==> src/rtl/noc_out_port_sched.sv <==
// Round-robin output-port scheduler with one registered output stage.
// Optional packet locking (contiguous head..tail from one source) under NOC_SCHED_PKT_LOCK_EN.
module noc_out_port_sched #(
  parameter int unsigned NUM_IN = 5,
  parameter int unsigned WIDTH  = 3,
  parameter int unsigned SRC_W  = 3
) (
  input  logic                    clk,
  input  logic                    reset,
  input  logic [NUM_IN-1:0]       in_valid,
  output logic [NUM_IN-1:0]       in_ready,
  input  logic [NUM_IN*WIDTH-1:0] in_data,
  input  logic [NUM_IN-1:0]       in_tail,
  output logic                    out_valid,
  input  logic                    out_ready,
  output logic [WIDTH-1:0]        out_data,
  output logic                    out_tail,
  output logic [SRC_W-1:0]        out_src
);

  localparam logic [SRC_W-1:0] LastIdx = SRC_W'(NUM_IN - 1);

  logic [SRC_W-1:0] ptr_q, ptr_d;
  logic [SRC_W-1:0] cand, cand_nxt, hi_idx, lo_idx;
  logic             found, found_hi;
  logic             free, xfer;
  logic [WIDTH-1:0] sel_data;
  logic             sel_tail;

`ifdef NOC_SCHED_PKT_LOCK_EN
  typedef enum logic [0:0] {StArb, StLock} state_e;
  state_e           state_q, state_d;
  logic [SRC_W-1:0] own_q, own_d;
`endif

  assign free = !out_valid || out_ready;

  // Descending scan: last hit is the lowest index; hi_idx only counts ports at or above ptr.
  always_comb begin
    found    = 1'b0;
    found_hi = 1'b0;
    hi_idx   = '0;
    lo_idx   = '0;
    for (int i = NUM_IN - 1; i >= 0; i--) begin
      if (in_valid[i]) begin
        found  = 1'b1;
        lo_idx = SRC_W'(i);
        if (SRC_W'(i) >= ptr_q) begin
          found_hi = 1'b1;
          hi_idx   = SRC_W'(i);
        end
      end
    end
    cand = found_hi ? hi_idx : lo_idx;
`ifdef NOC_SCHED_PKT_LOCK_EN
    // While locked only the owner may be granted, even if it is idle.
    if (state_q == StLock) begin
      cand  = own_q;
      found = in_valid[own_q];
    end
`endif
  end

  assign xfer     = found && free && !reset;
  assign cand_nxt = (cand == LastIdx) ? '0 : cand + 1'b1;

  always_comb begin
    in_ready = '0;
    sel_data = '0;
    sel_tail = 1'b0;
    for (int i = 0; i < NUM_IN; i++) begin
      if (SRC_W'(i) == cand) begin
        in_ready[i] = xfer;
        sel_data    = in_data[i*WIDTH +: WIDTH];
        sel_tail    = in_tail[i];
      end
    end
  end

  always_comb begin
    ptr_d = ptr_q;
`ifdef NOC_SCHED_PKT_LOCK_EN
    state_d = state_q;
    own_d   = own_q;
    if (xfer) begin
      if (sel_tail) begin
        ptr_d   = cand_nxt;
        state_d = StArb;
      end else if (state_q == StArb) begin
        state_d = StLock;
        own_d   = cand;
      end
    end
`else
    if (xfer) begin
      ptr_d = cand_nxt;
    end
`endif
  end

  always_ff @(posedge clk) begin
    if (reset) begin
      ptr_q     <= '0;
      out_valid <= 1'b0;
      out_data  <= '0;
      out_tail  <= 1'b0;
      out_src   <= '0;
`ifdef NOC_SCHED_PKT_LOCK_EN
      state_q   <= StArb;
      own_q     <= '0;
`endif
    end else begin
      ptr_q <= ptr_d;
`ifdef NOC_SCHED_PKT_LOCK_EN
      state_q <= state_d;
      own_q   <= own_d;
`endif
      if (free) begin
        out_valid <= xfer;
        if (xfer) begin
          out_data <= sel_data;
          out_tail <= sel_tail;
          out_src  <= cand;
        end
      end
    end
  end

endmodule

==> config.mk <==
export PLATFORM = asap7
export DESIGN_NAME = noc_out_port_sched
export DESIGN_NICKNAME = d
export VERILOG_FILES = /design/src/rtl/noc_out_port_sched.sv
export SDC_FILE = /design/constraint.sdc
export NUM_CORES = 1
export LEC_CHECK = 0
export BUFFER_PORTS_ARGS = -buffer_cell BUFx2_ASAP7_75t_R
export CAP_MARGIN = 20
export CORE_MARGIN = 0.75
export CORE_UTILIZATION = 50
export CORNER = BC
export DETAILED_ROUTE_END_ITERATION = 10
export GPL_ROUTABILITY_DRIVEN = 0
export HOLD_SLACK_MARGIN = 12.0
export PLACE_DENSITY = 0.81
export SYNTH_ARGS = -nofsm -noshare
export SYNTH_HDL_FRONTEND = slang
export SYNTH_SLANG_ARGS = --single-unit
==> constraint.sdc <==
# times in ps, capacitances in fF
create_clock -name clk -period 270 [get_ports clk]
set_input_delay 13.5 -clock clk [delete_from_list [all_inputs] [get_ports clk]]
set_output_delay 13.5 -clock clk [all_outputs]
set_load 10 [all_outputs]
==> asap7_excerpts/config.mk <==
# Excerpt of asap7/config.mk
# A value set with ?= is a default, which the design's own settings replace.
export DONT_USE_CELLS          = *x1p*_ASAP7* *xp*_ASAP7*
export DONT_USE_CELLS          += SDF* ICG*
export IO_PLACER_H             ?= M4
export IO_PLACER_V             ?= M5
export MIN_ROUTING_LAYER       ?= M2
export MIN_CLK_ROUTING_LAYER   ?= M4
export MAX_ROUTING_LAYER       ?= M7
==> asap7_excerpts/tech.lef <==
# Excerpt of asap7/lef/asap7_tech_1x_201209.lef
LAYER M2
  TYPE ROUTING ;
  DIRECTION HORIZONTAL ;
  WIDTH 0.018 ;
  PITCH 0.045 0.036 ;
END M2
LAYER M3
  TYPE ROUTING ;
  DIRECTION VERTICAL ;
  PITCH 0.036 ;
  WIDTH 0.018 ;
END M3
LAYER M4
  TYPE ROUTING ;
  DIRECTION HORIZONTAL ;
  PITCH 0.048 ;
  WIDTH 0.024 ;
END M4
LAYER M5
  TYPE ROUTING ;
  DIRECTION VERTICAL ;
  PITCH 0.048 ;
  WIDTH 0.024 ;
END M5
LAYER M6
  TYPE ROUTING ;
  DIRECTION HORIZONTAL ;
  PITCH 0.064 ;
  WIDTH 0.032 ;
END M6
LAYER M7
  TYPE ROUTING ;
  DIRECTION VERTICAL ;
  PITCH 0.064 ;
  WIDTH 0.032 ;
  TYPE ROUTING ;
  DIRECTION VERTICAL ;
END M7
# Excerpt of asap7/lef/asap7sc7p5t_28_R_1x_220121a.lef
SITE asap7sc7p5t
  CLASS CORE ;
  SIZE 0.054 BY 0.270 ;
END asap7sc7p5t
==> asap7_excerpts/setRC.tcl <==
# Excerpt of asap7/setRC.tcl
# kohm/um and fF/um, for estimates until the routed wires are extracted.
set_layer_rc -layer M2 -resistance 4.62311E-02 -capacitance 1.84542E-01
set_layer_rc -layer M3 -resistance 3.63251E-02 -capacitance 1.53955E-01
set_layer_rc -layer M4 -resistance 2.03083E-02 -capacitance 1.89434E-01
set_layer_rc -layer M5 -resistance 1.93005E-02 -capacitance 1.71593E-01
set_layer_rc -layer M6 -resistance 1.18619E-02 -capacitance 1.76146E-01
set_layer_rc -layer M7 -resistance 1.25311E-02 -capacitance 1.47030E-01
set_wire_rc -signal -resistance 3.23151E-02 -capacitance 1.73323E-01
set_wire_rc -clock -resistance 5.13971E-02 -capacitance 1.44549E-01
==> asap7_excerpts/cells.lib <==
/* An excerpt, not the whole library; the values are those that the flow read. Cells: for some kinds
   of gate, the type with the most instances after synthesis of run 1. It also covers part of the
   worst setup path after synthesis of run 1. Delay tables are given for some arcs of that path, cut
   to the rows and columns near its slews and loads. Where several tables fit an arc's edges, the
   slowest sets its delay; tables that set no delay on this path are left out. The other tables are
   samples, cut to their first index points. Units and nominal conditions, the same in each file,
   are given once. Everything else is left out. */
/* asap7/lib/NLDM/asap7sc7p5t_AO_RVT_FF_nldm_211120.lib.gz */
library (asap7sc7p5t_AO_RVT_FF_nldm_211120) {
  delay_model : table_lookup;
  capacitive_load_unit (1,ff);
  leakage_power_unit : "1pW";
  time_unit : "1ps";
  voltage_unit : "1V";
  input_threshold_pct_fall : 50;
  input_threshold_pct_rise : 50;
  nom_temperature : 0;
  nom_voltage : 0.77;
  output_threshold_pct_fall : 50;
  output_threshold_pct_rise : 50;
  slew_lower_threshold_pct_fall : 10;
  slew_lower_threshold_pct_rise : 10;
  slew_upper_threshold_pct_fall : 90;
  slew_upper_threshold_pct_rise : 90;
  operating_conditions (PVT_0P77V_0C) {
    process : 1;
    temperature : 0;
    voltage : 0.77;
  }
  lu_table_template (delay_template_7x7_x1) {
    variable_1 : input_net_transition;
    variable_2 : total_output_net_capacitance;
  }
  cell (AO21x1_ASAP7_75t_R) {
    area : 0.08748;
    leakage_power () {
      value : 82.0151;
    }
    pin (Y) {
      direction : output;
      function : "(A1 * A2) + (B)";
      max_capacitance : 46.08;
    }
    pin (A1) {
      direction : input;
      capacitance : 0.620008;
    }
    pin (A2) {
      direction : input;
      capacitance : 0.634173;
    }
    pin (B) {
      direction : input;
      capacitance : 0.634463;
    }
  }
  cell (AO32x1_ASAP7_75t_R) {
    area : 0.11664;
    pin (Y) {
      direction : output;
      function : "(A1 * A2 * A3) + (B1 * B2)";
      max_capacitance : 46.08;
      timing () {
        related_pin : "A3";
        timing_sense : positive_unate;
        timing_type : combinational;
        when : "(A1 * A2 * B1 * !B2)";
        cell_fall (delay_template_7x7_x1) {
          index_1 ("10, 20");
          index_2 ("1.44, 2.88");
          values ( \
            "25.4616, 29.5861", \
            "27.8719, 31.988" \
          );
        }
      }
    }
    pin (A1) {
      direction : input;
      capacitance : 0.555933;
    }
    pin (A2) {
      direction : input;
      capacitance : 0.469737;
    }
    pin (A3) {
      direction : input;
      capacitance : 0.517448;
    }
    pin (B1) {
      direction : input;
      capacitance : 0.485909;
    }
    pin (B2) {
      direction : input;
      capacitance : 0.443089;
    }
  }
}
/* asap7/lib/NLDM/asap7sc7p5t_INVBUF_RVT_FF_nldm_220122.lib.gz */
library (asap7sc7p5t_INVBUF_RVT_FF_nldm_211120) {
  lu_table_template (delay_template_7x7_x1) {
    variable_1 : input_net_transition;
    variable_2 : total_output_net_capacitance;
  }
  cell (BUFx6f_ASAP7_75t_R) {
    area : 0.1458;
    pin (Y) {
      direction : output;
      function : "A";
      max_capacitance : 184.32;
      timing () {
        related_pin : "A";
        timing_sense : positive_unate;
        timing_type : combinational;
        cell_fall (delay_template_7x7_x1) {
          index_1 ("5, 10, 20, 40");
          index_2 ("5.76, 11.52, 23.04");
          values ( \
            "13.293, 16.0337, 20.8956", \
            "14.9841, 17.745, 22.5971", \
            "18.0847, 20.795, 25.6444", \
            "22.59, 25.426, 30.38" \
          );
        }
      }
    }
    pin (A) {
      direction : input;
      capacitance : 1.33316;
    }
  }
  cell (INVx1_ASAP7_75t_R) {
    area : 0.04374;
    leakage_power () {
      value : 32.6162;
    }
    pin (Y) {
      direction : output;
      function : "!A";
      max_capacitance : 46.08;
    }
    pin (A) {
      direction : input;
      capacitance : 0.683716;
    }
  }
}
/* asap7/lib/NLDM/asap7sc7p5t_OA_RVT_FF_nldm_211120.lib.gz */
library (asap7sc7p5t_OA_RVT_FF_nldm_211120) {
  cell (OA21x2_ASAP7_75t_R) {
    area : 0.10206;
    leakage_power () {
      value : 118.393;
    }
    pin (Y) {
      direction : output;
      function : "(A1 * B) + (A2 * B)";
      max_capacitance : 92.16;
    }
    pin (A1) {
      direction : input;
      capacitance : 0.618357;
    }
    pin (A2) {
      direction : input;
      capacitance : 0.64849;
    }
    pin (B) {
      direction : input;
      capacitance : 0.636321;
    }
  }
}
/* asap7/lib/NLDM/asap7sc7p5t_SIMPLE_RVT_FF_nldm_211120.lib.gz */
library (asap7sc7p5t_SIMPLE_RVT_FF_nldm_250407) {
  lu_table_template (delay_template_7x7) {
    variable_1 : input_net_transition;
    variable_2 : total_output_net_capacitance;
  }
  cell (AND2x2_ASAP7_75t_R) {
    area : 0.08748;
    cell_leakage_power : 91.3895;
    leakage_power () {
      value : 91.3895;
    }
    pin (Y) {
      direction : output;
      function : "(A * B)";
      max_capacitance : 92.16;
    }
    pin (A) {
      direction : input;
      capacitance : 0.565527;
    }
    pin (B) {
      direction : input;
      capacitance : 0.577011;
    }
  }
  cell (AND3x1_ASAP7_75t_R) {
    area : 0.08748;
    pin (Y) {
      direction : output;
      function : "(A * B * C)";
      max_capacitance : 46.08;
      timing () {
        related_pin : "B";
        timing_sense : positive_unate;
        timing_type : combinational;
        cell_rise (delay_template_7x7) {
          index_1 ("10, 20");
          index_2 ("5.76, 11.52");
          values ( \
            "32.771, 48.0234", \
            "34.652, 49.9277" \
          );
        }
      }
    }
    pin (A) {
      direction : input;
      capacitance : 0.653322;
    }
    pin (B) {
      direction : input;
      capacitance : 0.612447;
    }
    pin (C) {
      direction : input;
      capacitance : 0.645417;
    }
  }
  cell (NAND2x1_ASAP7_75t_R) {
    area : 0.08748;
    pin (Y) {
      direction : output;
      function : "(!A) + (!B)";
      max_capacitance : 46.08;
      timing () {
        related_pin : "B";
        timing_sense : negative_unate;
        timing_type : combinational;
        cell_rise (delay_template_7x7) {
          index_1 ("5, 10");
          index_2 ("1.44, 2.88");
          values ( \
            "8.31209, 12.2772", \
            "9.91639, 13.8902" \
          );
        }
      }
    }
    pin (A) {
      direction : input;
      capacitance : 1.07898;
    }
    pin (B) {
      direction : input;
      capacitance : 1.08055;
    }
  }
  cell (OR3x1_ASAP7_75t_R) {
    area : 0.08748;
    pin (Y) {
      direction : output;
      function : "(A) + (B) + (C)";
      max_capacitance : 46.08;
      timing () {
        related_pin : "B";
        timing_sense : positive_unate;
        timing_type : combinational;
        cell_fall (delay_template_7x7) {
          index_1 ("20, 40, 80");
          index_2 ("0.72, 1.44");
          values ( \
            "22.4748, 25.0305", \
            "25.9875, 28.6273", \
            "31.447, 34.216" \
          );
        }
      }
    }
    pin (A) {
      direction : input;
      capacitance : 0.653695;
    }
    pin (B) {
      direction : input;
      capacitance : 0.613187;
    }
    pin (C) {
      direction : input;
      capacitance : 0.646268;
    }
  }
}
/* asap7/lib/NLDM/asap7sc7p5t_SEQ_RVT_FF_nldm_220123.lib */
library (asap7sc7p5t_SEQ_RVT_FF_nldm_220123) {
  lu_table_template (delay_template_7x7) {
    variable_1 : input_net_transition;
    variable_2 : total_output_net_capacitance;
  }
  power_lut_template (passive_power_template_7x1) {
    variable_1 : input_transition_time;
  }
  cell (DFFHQNx1_ASAP7_75t_R) {
    area : 0.2916;
    leakage_power () {
      value : 150.698;
    }
    pin (QN) {
      direction : output;
      function : "IQN";
      max_capacitance : 46.08;
      timing () {
        related_pin : "CLK";
        timing_sense : non_unate;
        timing_type : rising_edge;
        cell_fall (delay_template_7x7) {
          index_1 ("5, 10");
          index_2 ("2.88, 5.76, 11.52");
          values ( \
            "41.5655, 50.4255, 65.2031", \
            "43.095, 51.954, 66.7169" \
          );
        }
      }
    }
    pin (CLK) {
      direction : input;
      capacitance : 0.52201;
      internal_power () {
        when : "(!D * !QN)";
        fall_power (passive_power_template_7x1) {
          index_1 ("5, 10, 20");
          values ( \
            "0.729938, 0.724046, 0.718802" \
          );
        }
      }
    }
    pin (D) {
      direction : input;
      capacitance : 0.62135;
    }
    ff (IQN,IQNN) {
      clocked_on : "CLK";
      next_state : "!D";
    }
  }
}
# Word-level counts from Yosys, hierarchy flattened

Index checks and enable logic that the tools add are counted.

Bits in latches: 0
Bits in read-only memories: 0
Bits in writable memories: 0
Bits of input ports: 28
Logic and storage cells: 70
Memories kept: 0
Register bits after elaboration: 11

$lt $le $gt $ge: 5
Bitwise gates (word level): 0
Multiply operators: 0
Add/subtract/negate cells: 1
Mux-type cells: 47
Reductions and logical operators: 7
Div/mod/pow operators: 0
Shift operators: 0
Eq/ne operators: 5

Operators by type and width:

| cell                  | count |
|---|---|
| $mux W3               | 22 |
| $mux W1               | 25 |
| $eq A2 B3 Y1 const A  | 2 |
| $ge A1 B3 Y1 const A  | 2 |
| $ge A2 B3 Y1 const A  | 2 |
| $add A3 B1 Y3 const B | 1 |
| $eq A1 B3 Y1 const A  | 1 |
| $eq A3 B3 Y1 const A  | 1 |
| $eq A3 B3 Y1 const B  | 1 |
| $ge A3 B3 Y1 const A  | 1 |
| $logic_not A3 Y1      | 1 |
| $logic_and A1 B1 Y1   | 2 |
| $logic_not A1 Y1      | 2 |
| $reduce_and A2 Y1     | 1 |
| $logic_or A1 B1 Y1    | 1 |

# Depth between registers and ports, before layout

Gate-level depths: netlist of run 1.

Depth in word-level cells: 18
Depth in mapped cells: 8
Depth with buffers taken out: 6

# Worst setup path before layout of run 1

Ideal clock, no wire load.

Path kind: register to output
From: register ptr_q[0]
To: output in_ready[1]
Arrival time: 210.6 ps
Setup slack: 45.9 ps
Required time: 256.5 ps
Path buffers: 1
Cell stages (with the launch flop): 7
Path through: DFFHQNx1 OR3x1 AO32x1 OR4x2 BUFx6f NAND2x1 AND3x1

Longest elaborated chain between the ends: 14
Elaborated cells on any way between the ends: 28
Classes of those cells: order compare (5); eq/ne (1); mux (22)

RTL lines:

| what                               | line | RTL |
|---|---|---|
| start: declaration                 | 23   | `logic [SRC_W-1:0] ptr_q, ptr_d;` |
| start signal: assignment           | 113  | `ptr_q <= ptr_d;` |
| $ge A3 B3 Y1                       | 48   | `if (SRC_W'(i) >= ptr_q) begin` |
| $mux W1 or $mux W3 (tied branches) | 48   |  |
| $mux W1 or $mux W3 (tied branches) | 45   | `if (in_valid[i]) begin` |
| $mux W1 or $mux W3 (tied branches) | 48   |  |
| $mux W1 or $mux W3 (tied branches) | 45   |  |
| $mux W1 or $mux W3 (tied branches) | 48   |  |
| $mux W1 or $mux W3 (tied branches) | 45   |  |
| $mux W1 or $mux W3 (tied branches) | 48   |  |
| $mux W1 or $mux W3 (tied branches) | 45   |  |
| $mux W1 or $mux W3 (tied branches) | 48   |  |
| $mux W1 or $mux W3 (tied branches) | 45   |  |
| $mux W3 *                          | 54   | `cand = found_hi ? hi_idx : lo_idx;` |
| $eq A1 B3 Y1 *                     | 72   | `if (SRC_W'(i) == cand) begin` |
| $mux W1 *                          | 72   |  |
| end: declaration                   | 11   | `output logic [NUM_IN-1:0] in_ready,` |

Every way passes the cells marked *; elsewhere a longest branch is shown, timed or not.

# Final worst setup path of run 1

Same ends and word-level chain as after synthesis.

# Use of the excerpt's cells after synthesis of run 1

Instances and area:

| cell                          | count | total area (um2) |
|---|---|---|
| OA21x2                        | 22    | 2.245 |
| INVx1                         | 14    | 0.612 |
| AO21x1                        | 13    | 1.137 |
| DFFHQNx1                      | 11    | 3.208 |
| AND2x2                        | 9     | 0.787 |
| AND3x1                        | 8     | 0.700 |
| OR3x1                         | 5     | 0.437 |
| NAND2x1                       | 4     | 0.350 |
| BUFx6f                        | 3     | 0.437 |
| AO32x1                        | 1     | 0.117 |
| types not in the excerpt (18) | 36    | 4.243 |
| total                         | 126   | 14.274 |

# Slew, load and delay along the worst setup path after synthesis of run 1

Ideal clock, no wire load.

Path kind: register to output
Launch clock arrival: 0.0 ps

Arc by arc:

| cell     | arc       | edge in and out | input transition (ps) | fanout | load capacitance (fF) | arc delay (ps) |
|---|---|---|---|---|---|---|
| DFFHQNx1 | CLK -> QN | rise -> fall    | 0.0                   | 7      | 5.11                  | 46.9 |
| OR3x1    | B -> Y    | fall -> fall    | 35.2                  | 2      | 1.15                  | 26.7 |
| AO32x1   | A3 -> Y   | fall -> fall    | 11.3                  | 3      | 2.29                  | 28.2 |
| OR4x2    | C -> Y    | fall -> fall    | 16.0                  | 2      | 1.95                  | 34.2 |
| BUFx6f   | A -> Y    | fall -> fall    | 13.3                  | 10     | 6.64                  | 16.4 |
| NAND2x1  | B -> Y    | fall -> rise    | 9.2                   | 3      | 2.39                  | 12.3 |
| AND3x1   | B -> Y    | rise -> rise    | 19.9                  | 1      | 10.00                 | 45.9 |

Arrival time: 210.6 ps
Required time: 256.5 ps
Setup slack: 45.9 ps

==> results of run 1 <==
[worst register-to-register path: stages (launching register included)]
cell and delay (ps):
DFFHQNx2 54, OR3x1 27, AO32x1 29, OR4x2 37, BUFx3 21, AND3x1 14
AO221x1 20, OA21x2 17
[per-stage QoR]
step	instance area (um2)	hold WS (ps)	std cells
floorplan	14.27	8.234	126
global placement	17.44	25.33	196
detailed placement	17.44	25.14	196
CTS	17.96	12.67	203
global route	18.24	12.19	206
finish	18.24	12.41	206
[worst max-delay path by stage]
stage / startpoint / end / slack, ps
CTS: ptr_q[1] / in_ready[1] / 2
finish: ptr_q[0] / in_ready[1] / 13
detailed placement: ptr_q[1] / in_ready[1] / 34
floorplan: ptr_q[0] / in_ready[1] / 46
global route: ptr_q[0] / in_ready[1] / 7
global placement: ptr_q[1] / in_ready[1] / 38
[power by group through the flow]
stage	registers, W	clock network (W)	logic [W]
3_5_place_dp	0.0000766	0	0.000116
4_1_cts	0.0000749	0.0000412	0.000117
3_3_place_gp	0.0000765	0	0.000115
5_1_grt	0.0000754	0.0000434	0.000123
2_1_floorplan	0.0000748	0	0.0000990
6_report	0.0000750	0.0000411	0.000119
[flip-flops by register name, summed over array words and instances (netlist names)]
signal,cells
out_data,3
out_src,3
out_tail,1
out_valid,1
ptr_q,3
[cells by family (layout without fill, tap and decap cells)]
kind of cell,count (synthesis),count (layout),synth area share [%]
AND/OR/NAND/NOR,44,44,29.83
AO/OA/AOI/OAI,49,49,37.39
buffers and inverters,22,64,10.32
flip-flops,11,11,22.47
[cell usage after synthesis (all sizes together) (2+ instances only)]
master,number
OA21,22
NOR2,4
AO21,13
OAI21,2
OA31,2
AO221,2
AND4,5
OR2,4
OR4,2
AND2,10
INV,14
OR3,5
BUF,8
NAND2,4
AOI21,3
AND3,8
OA211,3
DFFHQN,11
[repair_timing]
| action | in CTS | in global routing |
|---|---|---|
| setup buffers | 0 | 3 |
| setup endpoints to repair | 1 | 4 |
| pin swaps | 0 | 1 |
| hold buffers | 3 | 0 |
| resized for setup | 1 | 1 |
| endpoints found under the hold margin | 3 | 0 |
[layer usage]
layer / GRT usage [%] / vias up / share of wire, %
M4: 1.727 / 36 / 8.3
M3: 18.87 / 100 / 52
M5: 4.732 / 0 / 7.4
M7: 0 / - / 0
M6: 0 / 0 / 0
M2: 15.38 / 670 / 33
M1: - / 531 / -
[layout make-up]
| type | count | area, um2 |
|---|---|---|
| clock buffer | 4 | 0.2916 |
| fill | 152 | 8.908 |
| inverter | 14 | 0.6124 |
| multi-input combinational | 93 | 9.594 |
| sequential | 11 | 3.237 |
| tap | 38 | 1.108 |
| timing repair buffer | 46 | 3.397 |
==> flow_metrics.env, run 1 <==
export IMPL_finalCriticalPeriod_ps=256.6
export IMPL_p_int_w=0.0001441
export IMPL_syn_num_nets=154
export IMPL_synth_top_area_share_pct=22.47
export IMPL_tightest_slew_ps=56.38
export IMPL_fmax_ghz=3.897
export IMPL_clock_skew_ps=1.827
export IMPL_cp_end_kind="output port"
export IMPL_start_kind="flop"
export IMPL_post_dp_hpwl_um=269.1
export IMPL_drt_m2_wl_um=106
export IMPL_drive_above_1_share_pct=58.93
export IMPL_cellPowerDensity_mw_per_mm2=12910
export IMPL_synthToLayoutAreaGrowth_pct=27.78
export IMPL_drtIter0Drc=20
export IMPL_required_ps=257
export IMPL_synth_area_leaders="DFFHQNx1 (22%), OA21x2 (16%), AO21x1 (8.0%)"
export IMPL_grt_pass1_wl_um=521
export IMPL_grt_pass1_vias=1302
export IMPL_async_reset_ff_share_pct=0
export IMPL_initial_utilization_pct=52.58
export IMPL_total_power_w=0.0002354
export IMPL_worstReg2RegStart="ptr_q[1]"
export IMPL_cts_buffers=3
export IMPL_reg2reg_setup_slack_ps=48
export IMPL_cts_max_level=1
export IMPL_synthFlopType="DFFHQNx1"
export IMPL_die_x_um=6.842
export IMPL_status="completed"
export IMPL_synth_yosys_warnings=1
export IMPL_drv_slew=0
export IMPL_critical_path_most_common_cell="OA21x2"
export IMPL_p_leak_nw=11.61
export IMPL_grt_use_total_pct=8.421
export IMPL_hold_viol=0
export IMPL_crit_family="simple AND/OR/NAND/NOR gates"
export IMPL_crit_path_top_delay_cell="DFFHQNx2"
export IMPL_netlist_instances=126
export IMPL_drcViolationCount=0
export IMPL_firstDrtPassIters=2
export IMPL_antenna_left=0
export IMPL_rsz0062_at_grt="no"
export IMPL_slew_limit_headroom_pct=82.38
export IMPL_syn_area_um2=14.27
export IMPL_layout_commonest_cell="BUFx2"
export IMPL_grt_max_degree=12
export IMPL_power_frac_comb_pct=50.7
export IMPL_die_h_um=6.842
export IMPL_post_route_util_pct=67.19
export IMPL_wl_m3_um=168
export IMPL_crit_path_max_fanout=11
export IMPL_clockBufferDepth=2
export IMPL_maxCapViolCount=0
export IMPL_final_cell_mix="BUFx2 (47), OA21x2 (22), INVx1 (14)"
export IMPL_synth_seq_cells=11
export IMPL_path_depth=6
export IMPL_cts_tree="built"
export IMPL_place_ws_ps=34.11
export IMPL_pin_count=41
export IMPL_setup_viol=0
export IMPL_wl_um=326
export IMPL_synth_cell_types=28
export IMPL_timing_rr_end="out_tail"
export IMPL_clock_sinks=11
export IMPL_cts_root_buf="BUFx2"
export IMPL_vias=1337
export IMPL_routedWlPerCell_um=1.583
export IMPL_overflow=0
export IMPL_avgSynthCellArea_um2=0.1133
export IMPL_final_nets=197
export IMPL_synth_area_leader_cell="DFFHQNx1"
export IMPL_cp_cell_sequence="OA21x2 -> OA21x2 -> OR3x1 -> NAND2x1 -> AND3x1 -> BUFx2"
export IMPL_critPathBufInv=1
export IMPL_insertedDiodeCount=0
export IMPL_fin_setup_tns_ps=0
export IMPL_clk_pin_slew_ps=16
export IMPL_worstHoldStart="in_data[13]"
export IMPL_fin_ws_ps=13.41
export IMPL_portBuffers=40
export IMPL_fin_crit_sh_pct=95.03
export IMPL_rows=19
export IMPL_core_area_um2=27.15
export IMPL_p_seq_share_pct=31.9
export IMPL_worstRegToRegCells=7
export IMPL_min_path_cells=3
export IMPL_critical_path_class="flop to output port"
export IMPL_dieArea_um2=46.81
export IMPL_slowest_delay_ps=54
export IMPL_hp_class="input pin to flop"
export IMPL_power_switching_w=0.00009124
export IMPL_ys_seq_area_share_pct=22.47
export IMPL_ir_drop_v=0.006268
export IMPL_wl_m4_um=27
export IMPL_arrival_ps=243
export IMPL_clk_latency_ps=30
export IMPL_routed_via_density=6.490
export IMPL_min_to="out_data[1]"
export IMPL_clockPowerShare_pct=17.5
export IMPL_switching_share_pct=38.76
Power figures use the tool's default switching activity.
==> run 2: changes to the inputs <==
--- a/config.mk
+++ b/config.mk
@@ -8,12 +8,13 @@
 export BUFFER_PORTS_ARGS = -buffer_cell BUFx2_ASAP7_75t_R
 export CAP_MARGIN = 20
 export CORE_MARGIN = 0.75
-export CORE_UTILIZATION = 50
+export CORE_UTILIZATION = 40
 export CORNER = BC
+export CTS_CLUSTER_DIAMETER = 40
 export DETAILED_ROUTE_END_ITERATION = 10
 export GPL_ROUTABILITY_DRIVEN = 0
 export HOLD_SLACK_MARGIN = 12.0
-export PLACE_DENSITY = 0.81
+export PLACE_DENSITY = 0.67
 export SYNTH_ARGS = -nofsm -noshare
 export SYNTH_HDL_FRONTEND = slang
 export SYNTH_SLANG_ARGS = --single-unit
==> flow_metrics.env, run 2 (synthesis gave the netlist of run 1 again) <==
export IMPL_status="completed"
export IMPL_dieArea_um2=55.85
export IMPL_antenna_left=0
export IMPL_drt_m2_wl_um=127
export IMPL_critical_path_class="flop to output port"
export IMPL_clk_pin_slew_ps=16
export IMPL_clock_sinks=11
export IMPL_hold_viol=0
export IMPL_cellPowerDensity_mw_per_mm2=12710
export IMPL_fmax_ghz=3.890
export IMPL_routed_via_density=6.108
export IMPL_arrival_ps=244
export IMPL_final_cells=213
export IMPL_overflow=0
export IMPL_ir_drop_v=0.002746
export IMPL_portBuffers=40
export IMPL_wl_m3_um=144
export IMPL_fin_crit_sh_pct=95.20
export IMPL_required_ps=257
export IMPL_wl_um=326
export IMPL_routedWlPerCell_um=1.531
export IMPL_drtIter0Drc=5
export IMPL_slew_limit_headroom_pct=83.87
export IMPL_crit_path_max_fanout=7
export IMPL_insertedDiodeCount=0
export IMPL_drcViolationCount=0
export IMPL_initial_utilization_pct=42.38
export IMPL_multi_input_area_um2=9.608
export IMPL_drv_slew=0
export IMPL_clockBufferDepth=2
export IMPL_total_power_w=0.0002372
export IMPL_fin_setup_tns_ps=0
export IMPL_final_nets=200
export IMPL_final_area_um2=18.66
export IMPL_pin_count=41
export IMPL_synthToLayoutAreaGrowth_pct=30.74
export IMPL_p_leak_nw=11.98
export IMPL_die_x_um=7.473
export IMPL_cts_buffers=3
export IMPL_fill_cells=213
export IMPL_rsz0062_at_grt="no"
export IMPL_final_cell_mix="BUFx2 (49), OA21x2 (22), INVx1 (14)"
export IMPL_top_regs="out_data: 3 flops, out_src: 3 flops, ptr_q: 3 flops"
export IMPL_grt_max_degree=12
export IMPL_cp_end_kind="output port"
export IMPL_clock_skew_ps=1.783
export IMPL_seq_area_um2=3.237
export IMPL_rows=21
export IMPL_vias=1301
export IMPL_core_area_um2=33.68
export IMPL_drive_above_1_share_pct=60.23
export IMPL_clk_latency_ps=30
export IMPL_cts_max_level=1
export IMPL_grt_pass1_wl_um=525
export IMPL_dp_cells=200
export IMPL_finalCriticalPeriod_ps=257.1
export IMPL_start_kind="flop"
export IMPL_setup_viol=0
export IMPL_cts_tree="built"
export IMPL_tightest_slew_ps=51.63
export IMPL_grt_pass1_vias=1273
export IMPL_firstDrtPassIters=4
export IMPL_hp_class="input pin to flop"
export IMPL_top_layer="M5"
export IMPL_post_route_util_pct=55.41
export IMPL_dpl_cell_area_um2=17.55
export IMPL_layout_commonest_cell="BUFx2"
export IMPL_wl_m4_um=33
export IMPL_die_h_um=7.473
export IMPL_maxCapViolCount=0
export IMPL_cts_root_buf="BUFx2"
export IMPL_post_dp_hpwl_um=264.9
export IMPL_grt_use_total_pct=7.249
-- run 2: cell count changes in the layout (fill, tap and decap cells not counted) --
cell    before  now
BUFx2       47   49
BUFx6f       0    1
OR3x1        5    4
OR3x2        0    1
-- run 2: worst paths after layout --
kind         startpoint     endpoint  slack (ps)  cells after the start
max            ptr_q[0]  in_ready[1]          13                      6
min          in_tail[3]     out_tail          15                      3
max reg2reg    ptr_q[0]  out_data[0]          48                      7
min reg2reg  out_src[0]   out_src[0]          51                      2
-- run 2: power breakdown --
part / leakage, nW / switching [W] / internal [W]
clock network: 0.174 / 0.0000213 / 0.0000197
logic: 9.97 / 0.0000659 / 0.0000560
registers: 1.83 / 0.00000396 / 0.0000704
total: 12.0 / 0.0000911 / 0.000146
-- run 2: critical path, stage by stage (launching register included) --
cell,delay (ps)
DFFHQNx2,53
OR3x1,27
AO32x1,29
OR4x2,38
NAND2x1,18
AND3x1,21
BUFx2,26
-- run 2: area by class of cell --
cell class                      instances  share of cell area (%)
Tap cell                               42                   6.562
Inverter                               14                   3.281
Sequential cell                        11                   17.34
Clock buffer                            4                   1.563
Timing Repair Buffer                   49                   19.77
Multi-Input combinational cell         93                   51.48
-- run 2: metal layers --
metal  GRT usage [%]  vias up
M7                 0        -
M6                 0        0
M5             3.655        0
M4             2.651       27
M3             13.28       81
M2             16.10      656
M1                 -      537
-- run 2: per-stage QoR --
stage | setup slack, ps | hold slack, ps
2_1_floorplan | 45.88 | 8.234
3_3_place_gp | 36.07 | 25.19
3_5_place_dp | 32.48 | 25.49
4_1_cts | 0.4109 | 13.81
5_1_grt | 7.063 | 13.49
6_report | 12.95 | 14.52
-- run 2: repair_timing --
item                       CTS  global route
gates resized for setup      1             2
cloned                       0             0
hold buffers                 5             0
setup endpoints to repair    1             4
setup buffers                0             4
pin swaps                    0             1
hold endpoints to repair     5             0
==> run 3: changes to the inputs <==
--- a/config.mk
+++ b/config.mk
@@ -15,6 +15,7 @@
 export GPL_ROUTABILITY_DRIVEN = 0
 export HOLD_SLACK_MARGIN = 12.0
 export PLACE_DENSITY = 0.67
+export SETUP_SLACK_MARGIN = 40.0
 export SYNTH_ARGS = -nofsm -noshare
 export SYNTH_HDL_FRONTEND = slang
 export SYNTH_SLANG_ARGS = --single-unit
==> flow_metrics.env, run 3 (synthesis gave the netlist of run 1 again) <==
export IMPL_slowest_delay_ps=51
export IMPL_clk_latency_ps=30
export IMPL_firstDrtPassIters=3
export IMPL_portBuffers=40
export IMPL_final_cell_mix="BUFx2 (44), OA21x2 (22), INVx1 (14)"
export IMPL_fin_setup_tns_ps=0
export IMPL_arrival_ps=225
export IMPL_drtIter0Drc=8
export IMPL_drive_above_1_share_pct=62.07
export IMPL_dieArea_um2=55.85
export IMPL_routed_via_density=6.116
export IMPL_fin_crit_sh_pct=88.29
export IMPL_grt_max_degree=12
export IMPL_seq_area_um2=3.251
export IMPL_hold_viol=0
export IMPL_clk_pin_slew_ps=16
export IMPL_setup_viol=0
export IMPL_dpl_cell_area_um2=17.55
export IMPL_rsz0062_at_grt="yes"
export IMPL_cts_buffers=3
export IMPL_die_x_um=7.473
export IMPL_rows=21
export IMPL_crit_path_max_fanout=6
export IMPL_cellPowerDensity_mw_per_mm2=12520
export IMPL_insertedDiodeCount=0
export IMPL_top_regs="out_data: 3 flops, out_src: 3 flops, ptr_q: 3 flops"
export IMPL_tightest_slew_ps=52.16
export IMPL_critical_path_class="flop to output port"
export IMPL_antenna_left=0
export IMPL_hp_class="input pin to flop"
export IMPL_synthToLayoutAreaGrowth_pct=35.44
export IMPL_clockBufferDepth=2
export IMPL_overflow=0
export IMPL_final_nets=203
export IMPL_drcViolationCount=0
export IMPL_cts_tree="built"
export IMPL_cp_cell_sequence="OR3x1 -> AO32x1 -> OR4x2 -> AND2x2 -> AND2x2 -> BUFx4f"
export IMPL_crit_path_top_delay_cell="DFFHQNx2"
export IMPL_drv_slew=0
export IMPL_cts_root_buf="BUFx2"
export IMPL_fill_cells=206
export IMPL_die_h_um=7.473
export IMPL_finalCriticalPeriod_ps=238.4
export IMPL_vias=1321
export IMPL_slew_limit_headroom_pct=83.70
export IMPL_post_dp_hpwl_um=264.9
export IMPL_grt_use_total_pct=7.638
export IMPL_routedWlPerCell_um=1.569
export IMPL_grt_pass1_vias=1335
export IMPL_worst_hold_slack_ps=14.71
export IMPL_multi_input_area_um2=9.667
export IMPL_start_kind="flop"
export IMPL_fmax_ghz=4.195
export IMPL_clock_skew_ps=1.949
export IMPL_core_area_um2=33.68
export IMPL_initial_utilization_pct=42.38
export IMPL_cts_max_level=1
export IMPL_critical_path_most_common_cell="AND2x2"
export IMPL_layout_commonest_cell="BUFx2"
export IMPL_grt_pass1_wl_um=554
export IMPL_cp_end_kind="output port"
export IMPL_wl_um=339
export IMPL_maxCapViolCount=0
export IMPL_clock_sinks=11
export IMPL_pin_count=41
export IMPL_p_leak_nw=12.99
export IMPL_ir_drop_v=0.002796
export IMPL_status="completed"
export IMPL_required_ps=257
export IMPL_final_area_um2=19.33
[run 3: final cells by class]
type                    instances  share of cell area, %
inverters                      14                  3.167
flip-flops and latches         11                  16.82
clock buffers                   4                  1.508
multi-input cells              93                  50.00
well taps                      42                  6.335
repair buffers                 52                  22.17
[run 3: routing by layer]
metal	global-route usage, %	vias to the layer above	wire, um
M1	-	543	-
M2	16.44	649	123
M3	14.48	100	152
M4	2.725	29	39
M5	3.888	0	23
M6	0	0	0
M7	0	-	0
[run 3: critical path, delay by kind of cell, from the launching register on]
family,cells,cell delay (ps)
AO/OA/AOI/OAI,1,25
buffers and inverters,1,18
AND/OR/NAND/NOR,4,98
flip-flops,1,51
[run 3: final timing paths]
kind                                  from          end  slack (ps)  cells after the start
worst max-delay path              ptr_q[1]  in_ready[2]          32                      6
worst min-delay path            in_tail[3]     out_tail          15                      3
worst max register to register    ptr_q[1]  out_data[0]          54                      7
worst min register to register  out_src[0]   out_src[0]          51                      2
[run 3: metrics by stage]
stage / util (%) / setup WS [ps] / total power, W / std cells
final: 57.40 / 31.61 / 0.0002421 / 216
after detailed placement: 52.12 / 32.48 / 0.0001925 / 200
after global routing: 57.40 / 27.25 / 0.0002500 / 216
after global placement: 52.12 / 36.07 / 0.0001919 / 200
after floorplan: - / 45.88 / 0.0001738 / 126
after CTS: 56.84 / 35.27 / 0.0002418 / 216
[run 3: power breakdown]
group          switching, W  total [W]  internal, W
combinational     0.0000673   0.000127    0.0000596
sequential       0.00000363  0.0000741    0.0000705
clock             0.0000215  0.0000411    0.0000197
[run 3: repair_timing]
item	in CTS	in global routing
hold endpoints to repair	5	0
endpoints found under the setup margin	4	5
hold buffers	5	0
pin swaps	3	1
resized for setup	14	4
setup buffers	7	0
